File: src/rtl/vm_credit_controller.sv
// Vending machine credit front end: coin intake, inventory, change launch
// and dispense tracking for the downstream change maker.
module vm_credit_controller #(
  parameter int WIDTH      = 12,
  parameter int MAX_CREDIT = 1000,
  parameter int INV_W      = 8,
  parameter int INIT_INV   = 10,
  parameter int STALL_CYC  = 16
) (
  input  logic             clk,
  input  logic             reset,
  input  logic             coin_dollar,
  input  logic             coin_half_dollar,
  input  logic             coin_quarter,
  input  logic             coin_dime,
  input  logic             coin_nickel,
  input  logic [WIDTH-1:0] item_price,
  input  logic             item_select,
  input  logic             cancel,
  input  logic             change_dollar,
  input  logic             change_half_dollar,
  input  logic             change_quarter,
  input  logic             change_dime,
  input  logic             change_nickel,
  input  logic [WIDTH-1:0] local_change,
  output logic [WIDTH-1:0] change,
  output logic             flag_once,
  output logic             flag_dollar,
  output logic             flag_half_dollar,
  output logic             flag_quarter,
  output logic             flag_dime,
  output logic             flag_nickel,
  output logic [WIDTH-1:0] credit,
  output logic             vend,
  output logic             busy,
  output logic             coin_reject,
  output logic             change_short
);

  localparam int SW = $clog2(STALL_CYC + 1);
  localparam logic [WIDTH:0]   MAX_C  = (WIDTH+1)'(MAX_CREDIT);
  localparam logic [SW-1:0]    S_LAST = SW'(STALL_CYC - 1);
  localparam logic [INV_W-1:0] INV0   = INV_W'(INIT_INV);

  typedef enum logic [2:0] {
    S_IDLE, S_CREDIT, S_START, S_DISP, S_DONE
  } state_t;

  state_t           state_q;
  logic [WIDTH-1:0] credit_q;
  logic [WIDTH-1:0] change_q;
  logic [INV_W-1:0] inv_q [5];
  logic [SW-1:0]    stall_q;
  logic             guard_q;
  logic             once_q;
  logic             vend_q;
  logic             busy_q;
  logic             rej_q;
  logic             short_q;

  logic [4:0]       coin_v;
  logic [4:0]       chg_v;
  logic [4:0]       sat_v;
  logic [WIDTH-1:0] coin_val;
  logic [WIDTH:0]   sum;
  logic             any_coin;
  logic             multi;
  logic             open_st;
  logic             accept;
  logic             reject;
  logic             any_chg;

  // bit 0 = nickel ... bit 4 = dollar, for coins, change pulses and inventory
  assign coin_v = {coin_dollar, coin_half_dollar, coin_quarter,
                   coin_dime, coin_nickel};
  assign chg_v  = {change_dollar, change_half_dollar, change_quarter,
                   change_dime, change_nickel};

  always_comb begin
    coin_val = '0;
    case (coin_v)
      5'b00001: coin_val = WIDTH'(5);
      5'b00010: coin_val = WIDTH'(10);
      5'b00100: coin_val = WIDTH'(25);
      5'b01000: coin_val = WIDTH'(50);
      5'b10000: coin_val = WIDTH'(100);
      default:  coin_val = '0;
    endcase
  end

  always_comb begin
    sat_v = '0;
    for (int i = 0; i < 5; i++) sat_v[i] = (inv_q[i] == '1);
  end

  assign any_coin = |coin_v;
  assign multi    = |(coin_v & (coin_v - 5'd1));
  assign sum      = {1'b0, credit_q} + {1'b0, coin_val};
  assign open_st  = (state_q == S_IDLE) || (state_q == S_CREDIT);
  assign accept   = any_coin && !multi && (sum <= MAX_C)
                    && !(|(coin_v & sat_v))
                    && !item_select && !cancel && open_st;
  assign reject   = any_coin && !accept;
  assign any_chg  = |chg_v;

  always_ff @(posedge clk or negedge reset) begin
    if (!reset) begin
      state_q  <= S_IDLE;
      credit_q <= '0;
      change_q <= '0;
      for (int i = 0; i < 5; i++) inv_q[i] <= INV0;
      stall_q  <= '0;
      guard_q  <= 1'b0;
      once_q   <= 1'b0;
      vend_q   <= 1'b0;
      busy_q   <= 1'b0;
      rej_q    <= 1'b0;
      short_q  <= 1'b0;
    end else begin
      once_q  <= 1'b0;
      vend_q  <= 1'b0;
      short_q <= 1'b0;
      rej_q   <= reject;
      if (accept) begin
        credit_q <= sum[WIDTH-1:0];
        for (int i = 0; i < 5; i++)
          if (coin_v[i]) inv_q[i] <= inv_q[i] + 1'b1;
      end
      unique case (state_q)
        S_IDLE: begin
          if (accept) state_q <= S_CREDIT;
        end
        S_CREDIT: begin
          if (cancel) begin
            change_q <= credit_q;
            once_q   <= (credit_q != '0);
            busy_q   <= 1'b1;
            state_q  <= S_START;
          end else if (item_select && credit_q >= item_price) begin
            change_q <= credit_q - item_price;
            once_q   <= (credit_q != item_price);
            vend_q   <= 1'b1;
            busy_q   <= 1'b1;
            state_q  <= S_START;
          end
        end
        S_START: begin
          credit_q <= '0;
          guard_q  <= 1'b1;
          stall_q  <= '0;
          state_q  <= (change_q != '0) ? S_DISP : S_DONE;
        end
        S_DISP: begin
          guard_q <= 1'b0;
          for (int i = 0; i < 5; i++)
            if (chg_v[i] && inv_q[i] != '0) inv_q[i] <= inv_q[i] - 1'b1;
          stall_q <= any_chg ? '0 : stall_q + 1'b1;
          if (!any_chg && !guard_q && local_change == '0) begin
            state_q <= S_DONE;
          end else if (!any_chg && stall_q == S_LAST) begin
            // change maker stopped paying out while still owing money
            short_q <= 1'b1;
            state_q <= S_DONE;
          end
        end
        S_DONE: begin
          change_q <= '0;
          busy_q   <= 1'b0;
          state_q  <= S_IDLE;
        end
        default: state_q <= S_IDLE;
      endcase
    end
  end

  assign change           = change_q;
  assign credit           = credit_q;
  assign flag_once        = once_q;
  assign vend             = vend_q;
  assign busy             = busy_q;
  assign coin_reject      = rej_q;
  assign change_short     = short_q;
  assign flag_nickel      = (inv_q[0] != '0);
  assign flag_dime        = (inv_q[1] != '0);
  assign flag_quarter     = (inv_q[2] != '0);
  assign flag_half_dollar = (inv_q[3] != '0);
  assign flag_dollar      = (inv_q[4] != '0);

endmodule

File: config.mk
export PLATFORM = ihp-sg13g2
export DESIGN_NAME = vm_credit_controller
export DESIGN_NICKNAME = d
export VERILOG_FILES = /design/src/rtl/vm_credit_controller.sv
export SDC_FILE = /design/constraint.sdc
export NUM_CORES = 1
export LEC_CHECK = 0
export ABC_AREA = 0
export BUFFER_PORTS_ARGS = -buffer_cell sg13g2_buf_4
export CAP_MARGIN = 20
export CORE_MARGIN = 30
export CORE_UTILIZATION = 31
export CTS_CLUSTER_SIZE = 7
export DETAILED_ROUTE_END_ITERATION = 10
export PLACE_DENSITY = 0.56
export SETUP_SLACK_MARGIN = 0.5
export SLEW_MARGIN = 30
export SYNTH_ARGS = -nofsm -noshare
export SYNTH_HDL_FRONTEND = slang
export SYNTH_SLANG_ARGS = --single-unit
File: constraint.sdc
create_clock -name clk -period 2.7 [get_ports clk]
set_input_delay 0.54 -clock clk [delete_from_list [all_inputs] [get_ports clk]]
set_output_delay 0.54 -clock clk [all_outputs]
set_load 0.03 [all_outputs]
; ---- Word-level counts from Yosys, hierarchy flattened
; Cells that the tools add are included.
[word_totals]
ff_bits = 78
input_bits = 38
out_inout_bits = 34
word_cells = 134
[classes]
add_sub_neg = 14
order_cmp = 2
eq_ne = 19
mux = 40
bitwise_logic = 2
reduce_logical = 42
[op_table]
columns = operator, count
row1 = 40-bit two-way mux, 2
row2 = 8-bit two-way mux, 10
row3 = 12-bit two-way mux, 4
row4 = "8-bit by 1-bit adder with 8-bit output, second input constant", 5
row5 = "8-bit equality test, second input constant", 5
row6 = 8-bit nonzero test, 5
row7 = "8-bit by 1-bit subtractor with 8-bit output, second input constant", 5
row8 = 7-bit case mux with 5 select lines, 1
row9 = 12-bit case mux with 2 select lines, 1
row10 = 12-bit nonzero test, 2
row11 = 5-bit OR reduction, 4
row12 = 3-bit two-way mux, 6
row13 = 1-bit logical AND, 16
row14 = 12-bit by 12-bit adder with 13-bit output, 1
row15 = "13-bit by 10-bit <= comparator with 1-bit output, second input constant", 1
row16 = 12-bit >= comparator, 1
row17 = 12-bit zero test, 1
row18 = 12-bit != test, 1
row19 = 3-bit case mux with 4 select lines, 1
row20 = 12-bit subtractor, 1
row21 = 1-bit two-way mux, 11
row22 = 5-bit bitwise AND, 2
row23 = "5-bit by 4-bit equality test with 1-bit output, second input constant", 2
row24 = 5-bit case mux with 2 select lines, 1
row25 = 20 further kinds, 30

; ---- Depth between registers and ports, before layout
; Gate-level depths: netlist of run 1.
[depth]
word_depth = 13
ltp_mapped = 18
depth_no_buf = 12

; ---- Worst setup path after synthesis of run 1
; No wires, ideal clock.
[synth_path]
kind = in2reg
startpoint = input port coin_quarter
endpoint = register inv_q[12] (netlist bit)
setup_ps = 123
arrival_time_ps = 2278
required_ps = 2577
slack_ps = 299
stages = 17
n_path_buf = 5
cell_sequence = buf_8 > xnor2_1 > or4_1 > buf_8 > inv_1 > nand3_1 > a21o_1 > a221oi_1 > or3_2 > nand4_1 > nand4_1 > buf_4 > nand3_1 > buf_8 > buf_16 > o21ai_1 > xor2_1
[synth_between]
elab_chain_len = 13
elab_cells_between_ends = 25
cone_classes = add/sub (2) / order compare (1) / eq/ne (5) / mux (4) / bitwise (2) / reduce/logical (11)
[synth_lines]
columns = item, line_no
row1 = "start, declared", 14  ; input logic coin_quarter,
row2 = branches (longest 6 deep; another with 12-bit by 12-bit adder with 13-bit output), --
row3 = 1-bit logical AND *, 101  ; && !(|(coin_v & sat_v))
row4 = 1-bit logical AND * (3 in a row), 102  ; && !item_select && !cancel && open_st;
row5 = 40-bit two-way mux *, 124  ; if (accept) begin
row6 = 8-bit two-way mux, 156  ; if (chg_v[i] && inv_q[i] != '0) inv_q[i] <= inv_q[i] - 1'b1;
row7 = 40-bit two-way mux *, 129  ; unique case (state_q)
row8 = "end signal, assigned by index", 127  ; if (coin_v[i]) inv_q[i] <= inv_q[i] + 1'b1;
row9 = "end, declared", 52  ; logic [INV_W-1:0] inv_q [5];
; Every way passes the cells marked *.
; A chain may end at the register's enable or synchronous reset.

; ---- Worst setup path after layout of run 1
[layout_path]
startpoint = input port coin_quarter
endpoint = register credit_q[2] (netlist: credit[2])
[layout_between]
elab_chain_len = 11
elab_cells_between_ends = 25
cone_classes = add/sub (2) / order compare (1) / eq/ne (5) / mux (3) / bitwise (2) / reduce/logical (12)
[layout_lines]
columns = item, line_no
row1 = branches (longest 11 deep; another with 12-bit by 12-bit adder with 13-bit output), --
row2 = "end signal, assigned", 125  ; credit_q <= sum[WIDTH-1:0];
row3 = "end, declared", 50  ; logic [WIDTH-1:0] credit_q;
; Parallel ways; which one is timed is not known. The select of a mux whose other input is x is not followed.

==> results.md, run 1 <==
- Status: finished, violations left
- Failing checks: max-fanout violations
- Core area: 33200 um^2
- Detailed-route DRC error count: 0
- Tcrit/Tclk final: 90.5%
- Pre-CTS setup slack: -0.0174 ns
- Die area: 59300 um^2
- GRT Overall Usage: 5.19%
- CTS tree: done
- Syn nets: 740
- Most frequent cells in the layout: 115 x buf_1, 76 x dfrbpq_1, 68 x o21ai_1, 68 x buf_4, 56 x nand2_1
- Worst-path clk slew: 0.03 ns
- CP arrival: 2.61 ns
- Total iterations of the first detailed-routing run: 4
- Worst Path Required: 2.87 ns
- Final nets: 930
- Max-slew violations: 0
- Total gr overflow: 0
- Metal4 track demand over resource: 0.0369%
- Drt first-iter violations: 265
- # fillers: 2121
- Crit path largest cell delay: 0.20 ns
- Synthesized instance count: 702
- Clock skew: 0.00930 ns
- Initial core utilization: 31.5%
- First-pass GRT wire length: 35300 um
- Sequential share of the synthesized area: 36.6%
- Flop2flop setup slack: 0.39 ns
- Synth Register Bits: 78
- Number of port buffers: 71
- WHS Endpoint: inv_q[19]$_DFF_PN1_
- Commonest non-fill, non-tap cell in the layout: buf_1
- Clk sinks: 78
- Tmin final: 2.44 ns
- Htree depth: 4
- Max-fanout violation count: 1
- WL per Instance: 26.2 um
- Buf/Inv on CP: 19
- Fmax: 409 MHz
- Least-Margin Pin Slew: 0.340 ns
- Initial antenna violation count: 0
- Power per Cell Area: 347 nW/um^2
- Peak VDD IR: 6.23 mV
- Max cap viols: 0
- Metal3 global-route usage: 8.57%
- Hold path depth: 1
- Final WL: 23400 um
- Final Cell Area: 13000 um^2
- RSZ-0062 raised after global routing: true
- Final setup fails: 0
- Primary FF master, synth: dfrbpq_1
- Layout cell share with drive strength beyond 1: 19.5%
- Crit. End Element: flop
- Metal2 Use GR: 12.6%
- Inserted Diodes: 0
- Top-Level Pins: 72
- Hold crit path type: reg2reg
- GR peak layer: Metal2
- Min-delay src: inv_q[19]$_DFF_PN1_
- Post-layout util: 39.2%
- Hold buffer count at cts: 0
- Vias per cell: 6.04
- CP dominant cell by count: buf_1
- R2r startpoint: credit[0]$_DFFE_PN0P_
- Reg2reg end: credit[2]$_DFFE_PN0P_
- N_taps: 0
- Worst Setup Start Kind: input port
- Max clock buf depth: 2
- Cts bufs inserted: 17
- Worst skew pair latency: 0.30 ns
- Die X: 244 um
- Synth Warn #: 1
- Distinct cell type count after synthesis: 38
- Synth Cell Area: 10400 um^2
- Gpl congestion: 0.504
- Total number of vias: 5386
- Synthesized area per cell: 14.9 um^2
- Crit Path Max Fanout: 8
- Critical path class: in2reg
- Largest net degree at the start of global routing: 17
- Kind of cell adding the most delay to the critical path: buffers and inverters
- Static leakage: 1340 nW
- Height of the die: 244 um
- Final std cells w/o fill: 892
- Worst r2r path cells: 24
- Placed instance area: 11200 um^2
- Layout area overhead: 24.6%
- Vias in the first global route: 5286
- DRT antenna net count: 0
- Endpoints failing hold: 0
- Dpl cells: 796
- Final setup margin: 0.255 ns
- Worst path slowest cell: or3_2
- Dpl hpwl: 18100 um
- Placement Rows: 48
- Slew HR: 86.5%
- CTS Root Cell: buf_8
registers in the layout, summed over array words and instances, names as in the netlist:
name,cells
vend,1
stall_q,5
credit,12
state_q,3
busy,1
flag_once,1
inv_q,40
change_short,1
coin_reject,1
guard_q,1
change,12
worst reg2reg max path, stage by stage (launching register included):
cell and delay (ns):
dfrbpq_2 0.23, nand3b_1 0.12, a21oi_2 0.09, o21ai_1 0.12, a21oi_2 0.10, buf_1 0.08
buf_1 0.06, buf_2 0.07, buf_1 0.07, buf_1 0.07, buf_1 0.07, buf_1 0.07
buf_1 0.07, buf_1 0.07, buf_1 0.06, buf_1 0.06, buf_1 0.07, buf_1 0.08
buf_1 0.07, buf_1 0.07, buf_1 0.07, buf_1 0.07, xnor2_1 0.10, or3_2 0.20
a21oi_2 0.07
layer usage:
| metal | up-vias | wire length (um) |
|---|---|---|
| Metal1 | 2853 | - |
| Metal2 | 2412 | 12200 |
| Metal3 | 121 | 10500 |
| Metal4 | 0 | 706 |
| Metal5 | - | 0 |
area by class of cell:
class / instances / area, um^2 / area share (%)
clock buffers: 17 / 749 / 5.75
clock inverters: 2 / 10.9 / 0.0836
inverters: 35 / 227 / 1.74
multi-input cells: 537 / 5600 / 43.0
flip-flops and latches: 78 / 3820 / 29.4
repair buffers: 223 / 2610 / 20.1
timing repair:
| action | 4_1_cts | 5_1_grt |
|---|---|---|
| setup buffers | 47 | 30 |
| gates resized for setup | 40 | 40 |
| hold endpoints to repair | 0 | 0 |
| endpoints found under the setup margin | 61 | 64 |
| pin swaps | 29 | 36 |
cell usage after synthesis (5+ instances only):
cell	n	area, um^2
o21ai_1	68	617
nor2_1	51	370
buf_16	7	318
inv_1	33	180
or3_2	6	87.1
nand3_1	37	336
a21oi_1	30	272
nand3b_1	14	178
nand2_1	67	486
a21o_1	7	88.9
and3_1	7	88.9
xor2_1	35	508
buf_8	14	330
xnor2_1	44	639
and4_1	5	72.6
buf_4	7	102
and2_1	10	90.7
a221oi_1	9	131
a22oi_1	10	108
dfrbpq_1	78	3820
nand2b_1	23	209
or2_1	13	118
nor2b_1	21	191
nand4_1	25	272
buf_1	21	152
nor4_1	19	207
nor3_1	21	191
worst max path at each step:
stage,startpoint,to,slack [ns],cells past startpoint
2_1_floorplan,coin_half_dollar,inv_q[12]$_DFF_PN0_,0.31,17
3_3_place_gp,item_price[1],change[7]$_DFFE_PN0P_,-0.003,14
3_5_place_dp,coin_quarter,credit[0]$_DFFE_PN0P_,-0.02,17
4_1_cts,coin_quarter,inv_q[12]$_DFF_PN0_,0.44,18
5_1_grt,coin_quarter,credit[2]$_DFFE_PN0P_,0.17,26
6_report,coin_quarter,credit[2]$_DFFE_PN0P_,0.26,26
metrics by stage:
| stage | setup TNS, ns | total power [mW] | hold WS, ns |
|---|---|---|---|
| floorplan | 0 | 2.87 | 0.258 |
| global placement | -0.00443 | 3.16 | 0.269 |
| detailed placement | -0.0434 | 3.17 | 0.274 |
| CTS | 0 | 4.47 | 0.291 |
| global route | 0 | 4.72 | 0.300 |
| finish | 0 | 4.52 | 0.287 |
report_power, final:
group | internal, mW | total (mW) | switching [mW]
Clock | 0.888 | 1.27 | 0.377
Sequential | 2.02 | 2.23 | 0.210
Combinational | 0.477 | 1.02 | 0.545
kinds of logic after synthesis:
family	share of synthesized area [%]
AND/OR/NAND/NOR	29.3
AO/OA/AOI/OAI	11.9
buffers and inverters	11.0
XOR/XNOR	11.0
flip-flops	36.6
multiplexers	0.174
(Power assumes the default switching activity.)
==> run 2: changes to the inputs <==
==> constraint.sdc (replaced) <==
create_clock -name clk -period 2.93 [get_ports clk]
set_input_delay 0.586 -clock clk [delete_from_list [all_inputs] [get_ports clk]]
set_output_delay 0.586 -clock clk [all_outputs]
set_load 0.03 [all_outputs]
==> run 2 against run 1 <==
  * The flow still finishes with violations (max-fanout violations)
  * Design area fell by 6.8%
  * Sequential share of layout area rose by 2.1 points
  * Power fell by 9.7%
  * First-iteration DRC count fell by 25%
  * Via count fell by 4.9%
  * Worst hold slack got worse by 0.011 ns
==> results.md, run 2 (synthesized netlist as in run 1, its figures left out) <==
- Hold path depth: 1 (unchanged)
- Inserted Diodes: 0 (unchanged)
- Core area: 33200 um^2 (unchanged)
- Clk sinks: 78 (unchanged)
- WHS Endpoint: inv_q[21]$_DFF_PN0_ (was inv_q[19]$_DFF_PN1_)
- Largest register FFs: 40 (unchanged)
- Initial antenna violation count: 0 (unchanged)
- Total number of vias: 5121 (was 5386)
- Die area: 59300 um^2 (unchanged)
- Most frequent cells in the layout: 78 x dfrbpq_1, 76 x buf_1, 73 x buf_4, 68 x o21ai_1, 67 x nand2_1 (was 115 x buf_1, 76 x dfrbpq_1, 68 x o21ai_1, 68 x buf_4, 56 x nand2_1)
- Commonest non-fill, non-tap cell in the layout: dfrbpq_1 (was buf_1)
- Layout cell share with drive strength beyond 1: 15.4% (was 19.5%)
- Crit. End Element: flop (unchanged)
- CTS tree: done (unchanged)
- Min-delay src: inv_q[21]$_DFF_PN0_ (was inv_q[19]$_DFF_PN1_)
- Area occupied by multi-input gates: 5500 um^2 (was 5600 um^2)
- Setup TNS: 0 ns (unchanged)
- RSZ-0062 raised after global routing: true (unchanged)
- Crit path largest cell delay: 0.21 ns (was 0.20 ns)
- Total iterations of the first detailed-routing run: 4 (unchanged)
- GRT Overall Usage: 4.89% (was 5.19%)
- Detailed-route DRC error count: 0 (unchanged)
- Crit Path Max Fanout: 6 (was 8)
- Final setup fails: 0 (unchanged)
- N_taps: 0 (unchanged)
- # fillers: 2162 (was 2121)
- Final nets: 868 (was 930)
- Total gr overflow: 0 (unchanged)
- Fmax: 420 MHz
- Tcrit/Tclk final: 81.2%
- Layout area overhead: 16.1% (was 24.6%)
- Htree depth: 4 (unchanged)
- Die X: 244 um (unchanged)
- Initial core utilization: 31.5% (unchanged)
- Placement Rows: 48 (unchanged)
- DRT antenna net count: 0 (unchanged)
- Vias in the first global route: 5064 (was 5286)
- Max clock buf depth: 2 (unchanged)
- Final WL: 22200 um (was 23400 um)
- Tmin final: 2.38 ns
- WL per Instance: 26.7 um (was 26.2 um)
- Post-layout util: 36.6% (was 39.2%)
- Peak VDD IR: 8.00 mV (was 6.23 mV)
- Final std cells w/o fill: 830 (was 892)
- Drt first-iter violations: 200 (was 265)
- Largest register by flop count: inv_q (unchanged)
- Seq. cell area: 3820 um^2 (about the same)
- Static leakage: 1380 nW (was 1340 nW)
- Worst path slowest cell: a221oi_1 (was or3_2)
- Clock skew: 0.00328 ns (was 0.00930 ns)
- Power per Cell Area: 337 nW/um^2 (was 347 nW/um^2)
- Reg2reg end: credit[2]$_DFFE_PN0P_ (unchanged)
- Endpoints failing hold: 0 (unchanged)
- Status: finished, violations left (unchanged)
- WHS: 0.276 ns (was 0.287 ns)
- Largest net degree at the start of global routing: 17 (unchanged)
- CTS Root Cell: buf_8 (unchanged)
- Top-Level Pins: 72 (unchanged)
- Hold crit path type: reg2reg (unchanged)
- Worst skew pair latency: 0.30 ns (about the same)
- Worst Setup Start Kind: input port (unchanged)
- Height of the die: 244 um (unchanged)
- Max-slew violations: 0 (unchanged)
- Slew HR: 84.2% (was 86.5%)
- R2r startpoint: credit[2]$_DFFE_PN0P_ (was credit[0]$_DFFE_PN0P_)
- Max cap viols: 0 (unchanged)
- Dpl hpwl: 17800 um (was 18100 um)
- Dpl cells: 784 (was 796)
- Flop2flop setup slack: 0.64 ns (was 0.39 ns)
- First-pass GRT wire length: 33000 um (was 35300 um)
- Gpl congestion: 0.510 (was 0.504)
- Worst r2r path cells: 15 (was 24)
- Least-Margin Pin Slew: 0.396 ns (was 0.340 ns)
- Cts bufs inserted: 17 (unchanged)
- Worst Path Required: 3.09 ns (was 2.87 ns)
- Worst-path clk slew: 0.03 ns (about the same)
- Critical path class: in2reg (unchanged)
- Failing checks: max-fanout violations (unchanged)
- Number of port buffers: 71 (unchanged)
- Vias per cell: 6.17 (was 6.04)
- Cells along the critical path: buf_16 -> buf_2 -> nand3b_1 -> a21oi_2 -> o21ai_1 -> a21o_1 -> a21o_1 -> a221oi_1 -> or3_2 -> nand4_1 -> nand4_1 -> nand3_1 -> buf_2 -> buf_1 -> or3_2 -> a21oi_1
- Max-fanout violation count: 1 (unchanged)
- CP arrival: 2.54 ns (was 2.61 ns)
[run 2: cell types whose count changed in the layout (fill, tap and decap cells not counted), moves of 2 or more]
cell      before  now
buf_1        115   76
buf_8         18    3
nand2_1       56   67
nand2_2       13    2
buf_2         18    8
a21oi_1       20   28
a21oi_2       12    4
buf_4         68   73
buf_16        21   18
dfrbpq_1      76   78
dfrbpq_2       2    0
[run 2: worst max-delay path by stage]
stage / cells past startpoint / slack [ns] / startpoint / end
floorplan: 17 / 0.49 / coin_half_dollar / inv_q[12]$_DFF_PN0_
global placement: 14 / 0.19 / coin_dime / inv_q[30]$_DFF_PN0_
detailed placement: 15 / 0.13 / coin_quarter / inv_q[30]$_DFF_PN0_
CTS: 16 / 0.50 / coin_nickel / inv_q[9]$_DFF_PN1_
global route: 16 / 0.42 / coin_quarter / inv_q[8]$_DFF_PN0_
finish: 16 / 0.55 / coin_quarter / credit[2]$_DFFE_PN0P_
[run 2: worst max-delay path: cells and delay by family]
family,cells,cell delay [ns]
AO/OA/AOI/OAI,6,0.77
AND/OR/NAND/NOR,6,0.80
buffers and inverters,4,0.35
[run 2: layout make-up]
class	instances	share of cell area, %
inverter	35	1.87
sequential	78	31.5
clock inverter	2	0.0897
timing repair buffer	161	15.0
clock buffer	17	6.18
multi-input combinational	537	45.4
[run 2: routing by layer]
metal | share of wire, % | wire, um | track usage (%)
Metal5 | 0 | 0 | 0
Metal4 | 1.7 | 378 | 0
Metal3 | 47 | 10400 | 8.59
Metal2 | 51 | 11300 | 11.2
[run 2: timing repair]
item	CTS	global route
cloned	0	0
setup buffers	0	27
endpoints found under the setup margin	2	55
resized for setup	2	25
hold buffers	0	0
pin swaps	0	25
endpoints found under the hold margin	0	0
[run 2: power breakdown]
part           internal (mW)  total, mW  switching [mW]
Clock                  0.818       1.17           0.351
Sequential              1.86       2.06           0.192
Combinational          0.384      0.857           0.473
[run 2: through the flow]
step                area (um^2)  power [mW]  setup WS, ns
floorplan                 10500        2.63         0.493
global placement          11000        2.91         0.193
detailed placement        11000        2.91         0.130
CTS                       11800        4.09         0.501
global route              12100        4.27         0.423
finish                    12100        4.08         0.551
==> run 3: changes to the inputs <==
--- a/config.mk
+++ b/config.mk
@@ -5,14 +5,14 @@
 export SDC_FILE = /design/constraint.sdc
 export NUM_CORES = 1
 export LEC_CHECK = 0
-export ABC_AREA = 0
+export ABC_AREA = 1
 export BUFFER_PORTS_ARGS = -buffer_cell sg13g2_buf_4
 export CAP_MARGIN = 20
 export CORE_MARGIN = 30
 export CORE_UTILIZATION = 31
 export CTS_CLUSTER_SIZE = 7
 export DETAILED_ROUTE_END_ITERATION = 10
-export PLACE_DENSITY = 0.56
+export PLACE_DENSITY = 0.57
 export SETUP_SLACK_MARGIN = 0.5
 export SLEW_MARGIN = 30
 export SYNTH_ARGS = -nofsm -noshare
==> constraint.sdc (replaced) <==
create_clock -name clk -period 2.3 [get_ports clk]
set_input_delay 0.46 -clock clk [delete_from_list [all_inputs] [get_ports clk]]
set_output_delay 0.46 -clock clk [all_outputs]
set_load 0.03 [all_outputs]
==> run 3 against run 2 <==
  * The flow still finishes with violations (max-fanout violations)
  * Register-to-register slack worse by 0.31 ns
  * Largest cell class unchanged
  * Design area is 1.5% higher
  * First-iteration DRC count decreased by 7.5%
  * Critical path type unchanged
  * Highest routed layer unchanged
  * Synthesized cell count fell by 0.14%
  * Power rose by 43%
  * Non-clock buffer count grew 49
==> results.md, run 3 <==
- Metal4 track demand over resource: 0% (unchanged)
- Kind of cell adding the most delay to the critical path: simple AND/OR/NAND/NOR gates (unchanged)
- Critical Path Stages: 25 (was 16)
- Worst r2r path cells: 14 (was 15)
- Worst-path clk slew: 0.03 ns (about the same)
- Crit path largest cell delay: 0.18 ns (was 0.21 ns)
- Setup TNS: 0 ns (unchanged)
- Hold crit path type: reg2reg (unchanged)
- Synthesized instance count: 701 (was 702)
- Initial antenna violation count: 0 (unchanged)
- Top cell type's share of synthesized area: 41.4% (was 36.6%)
- Commonest non-fill, non-tap cell in the layout: buf_1 (was dfrbpq_1)
- Synth Warn #: 1 (unchanged)
- Slew HR: 84.5% (was 84.2%)
- Max-slew violations: 0 (unchanged)
- Synth Cell Area: 9240 um^2 (was 10400 um^2)
- Vias per cell: 5.37 (was 6.17)
- Largest net degree at the start of global routing: 17 (unchanged)
- Tmin final: 2.13 ns
- Core area: 29300 um^2 (was 33200 um^2)
- Largest register by flop count: inv_q (unchanged)
- Cts bufs inserted: 17 (unchanged)
- Metal3 global-route usage: 8.47% (was 8.59%)
- DRT antenna net count: 0 (unchanged)
- Worst Setup Start Kind: input port (unchanged)
- R2r startpoint: state_q[1]$_DFFE_PN0P_ (was credit[2]$_DFFE_PN0P_)
- Sequential share of the synthesized area: 41.4% (was 36.6%)
- Flop2flop setup slack: 0.33 ns (was 0.64 ns)
- Area occupied by multi-input gates: 4800 um^2 (was 5500 um^2)
- Hold path depth: 1 (unchanged)
- Die area: 54100 um^2 (was 59300 um^2)
- Most numerous cell in the Yosys netlist: inv_1 (was dfrbpq_1)
- Largest register FFs: 40 (unchanged)
- GRT Overall Usage: 5.01% (was 4.89%)
- Layout area overhead: 33.3% (was 16.1%)
- Number of port buffers: 71 (unchanged)
- GR peak layer: Metal2 (unchanged)
- Gpl congestion: 0.521 (was 0.510)
- Metal2 Use GR: 11.9% (was 11.2%)
- Seq. cell area: 3830 um^2 (was 3820 um^2)
- RSZ-0062 raised after global routing: true (unchanged)
- WL per Instance: 22.3 um (was 26.7 um)
- Worst Path Required: 2.47 ns (was 3.09 ns)
- N_taps: 0 (unchanged)
- Min-delay src: inv_q[34]$_DFF_PN0_ (was inv_q[21]$_DFF_PN0_)
- Height of the die: 233 um (was 244 um)
- Vias in the first global route: 4992 (was 5064)
- Tcrit/Tclk final: 92.6%
- Endpoints failing hold: 0 (unchanged)
- Least-Margin Pin Slew: 0.389 ns (was 0.396 ns)
- Crit. End Element: flop (unchanged)
- Distinct cell type count after synthesis: 32 (was 38)
- Fmax: 470 MHz
- CTS Root Cell: buf_8 (unchanged)
- Worst path slowest cell: o21ai_1 (was a221oi_1)
- Inserted Diodes: 0 (unchanged)
- Final WL: 20500 um (was 22200 um)
- Clk sinks: 78 (unchanged)
- Final setup fails: 0 (unchanged)
- Peak VDD IR: 11.0 mV (was 8.00 mV)
- Layout cell share with drive strength beyond 1: 22.6% (was 15.4%)
- Top post-synthesis cells by count: 113 x inv_1, 108 x nand2_1, 82 x nor2_1 (was 78 x dfrbpq_1, 68 x o21ai_1, 67 x nand2_1)
- Buf/Inv on CP: 7 (was 4)
- Post-layout util: 42.0% (was 36.6%)
- Total gr overflow: 0 (unchanged)
- Power per Cell Area: 475 nW/um^2 (was 337 nW/um^2)
- Failing checks: max-fanout violations (unchanged)
- Critical path class: in2reg (unchanged)
- Placement Rows: 45 (was 48)
- Synthesized area per cell: 13.2 um^2 (was 14.9 um^2)
- Total number of vias: 4944 (was 5121)
- Htree depth: 4 (unchanged)
- Total iterations of the first detailed-routing run: 4 (unchanged)
- Power Total: 5.84 mW (was 4.08 mW)
- Primary FF master, synth: dfrbpq_1 (unchanged)
- CP arrival: 2.30 ns (was 2.54 ns)
- Crit Path Max Fanout: 5 (was 6)
- First-pass GRT wire length: 31300 um (was 33000 um)
- CP dominant cell by count: nand2_2
- Dpl hpwl: 16600 um (was 17800 um)
- Area leader, netlist: dfrbpq_1 (unchanged)
- Static leakage: 1130 nW (was 1380 nW)
- Worst skew pair latency: 0.30 ns (about the same)
- Max cap viols: 0 (unchanged)
- Detailed-route DRC error count: 0 (unchanged)
- Area contributors post-synth: dfrbpq_1 41%, nand2_1 8.5%, inv_1 6.7% (was dfrbpq_1 37%, xnor2_1 6.1%, o21ai_1 5.9%)
- CTS tree: done (unchanged)
- Initial core utilization: 31.5% (about the same)
- Final nets: 958 (was 868)
- WHS: 0.281 ns (was 0.276 ns)
- Status: finished, violations left (unchanged)
- Clock skew: 0.00359 ns (was 0.00328 ns)
- Reg2reg end: inv_q[6]$_DFF_PN0_ (was credit[2]$_DFFE_PN0P_)
- Max-fanout violation count: 1 (unchanged)
- Most frequent cells in the layout: 117 x buf_1, 109 x inv_1, 76 x nand2_1, 75 x dfrbpq_1, 72 x nor2_1 (was 78 x dfrbpq_1, 76 x buf_1, 73 x buf_4, 68 x o21ai_1, 67 x nand2_1)
- Synth Register Bits: 78 (unchanged)
- WHS Endpoint: inv_q[34]$_DFF_PN0_ (was inv_q[21]$_DFF_PN0_)
- Top-Level Pins: 72 (unchanged)
- Max clock buf depth: 2 (unchanged)
- Drt first-iter violations: 185 (was 200)
- Syn nets: 739 (was 740)
- Die X: 233 um (was 244 um)
- # fillers: 1890 (was 2162)
run 3: changes by cell type after synthesis, moves of 13 or more:
cell     change
inv_1       +80
nand2_1     +41
nor2_1      +31
xor2_1      -31
buf_1       -19
o21ai_1     -16
buf_8       -14
nand4_1     -14
or2_1       -13
run 3: final cells by class:
type	count	share of cell area [%]
clock buffer	17	6.09
clock inverter	2	0.0884
multi-input combinational	495	38.9
sequential	78	31.1
timing repair buffer	210	18.3
inverter	118	5.47
run 3: logic make-up (layout without fill, tap and decap cells):
kind of cell              after synthesis  after routing  synth area share (%)
and+or+nand+nor                       342            342                  31.3
buffers and inverters                 128            347                  9.18
xor gates and xnor gates               41             41                  6.44
DFF                                    78             78                  41.4
AOI/OAI and AO/OA                     112            112                  11.7
run 3: stage by stage:
stage / instances / worst slack [ns] / area (um^2)
2_1_floorplan: 701 / 0.0582 / 9380
3_3_place_gp: 843 / -0.0785 / 10800
3_5_place_dp: 843 / -0.111 / 10800
4_1_cts: 897 / 0.258 / 12000
5_1_grt: 920 / 0.0178 / 12300
6_report: 920 / 0.171 / 12300
run 3: layer usage:
metal	wire length (um)	up-vias	part of all wire, %
Metal2	10900	2129	53
Metal3	9160	60	45
Metal5	0	-	0
Metal1	-	2755	-
Metal4	423	0	2.1
run 3: worst max-delay path by stage:
| stage | start | slack, ns | to |
|---|---|---|---|
| final | coin_nickel | 0.17 | inv_q[27]$_DFF_PN1_ |
| after global routing | coin_nickel | 0.02 | credit[6]$_DFFE_PN0P_ |
| after CTS | coin_half_dollar | 0.26 | inv_q[28]$_DFF_PN0_ |
| after detailed placement | coin_dime | -0.11 | inv_q[30]$_DFF_PN0_ |
| after global placement | coin_dime | -0.08 | inv_q[30]$_DFF_PN0_ |
| after floorplan | coin_dollar | 0.06 | inv_q[22]$_DFF_PN0_ |
run 3: where the power goes:
part / switching, mW / internal [mW] / total, mW
Combinational: 0.938 / 0.724 / 1.66
Clock: 0.433 / 1.04 / 1.48
Sequential: 0.270 / 2.43 / 2.70
Total: 1.64 / 4.20 / 5.84
run 3: repair_timing:
item                       4_1_cts  5_1_grt
setup endpoints to repair       66       69
setup buffers                   35       23
pin swaps                       22       20
resized for setup               29       35
hold buffers                     0        0
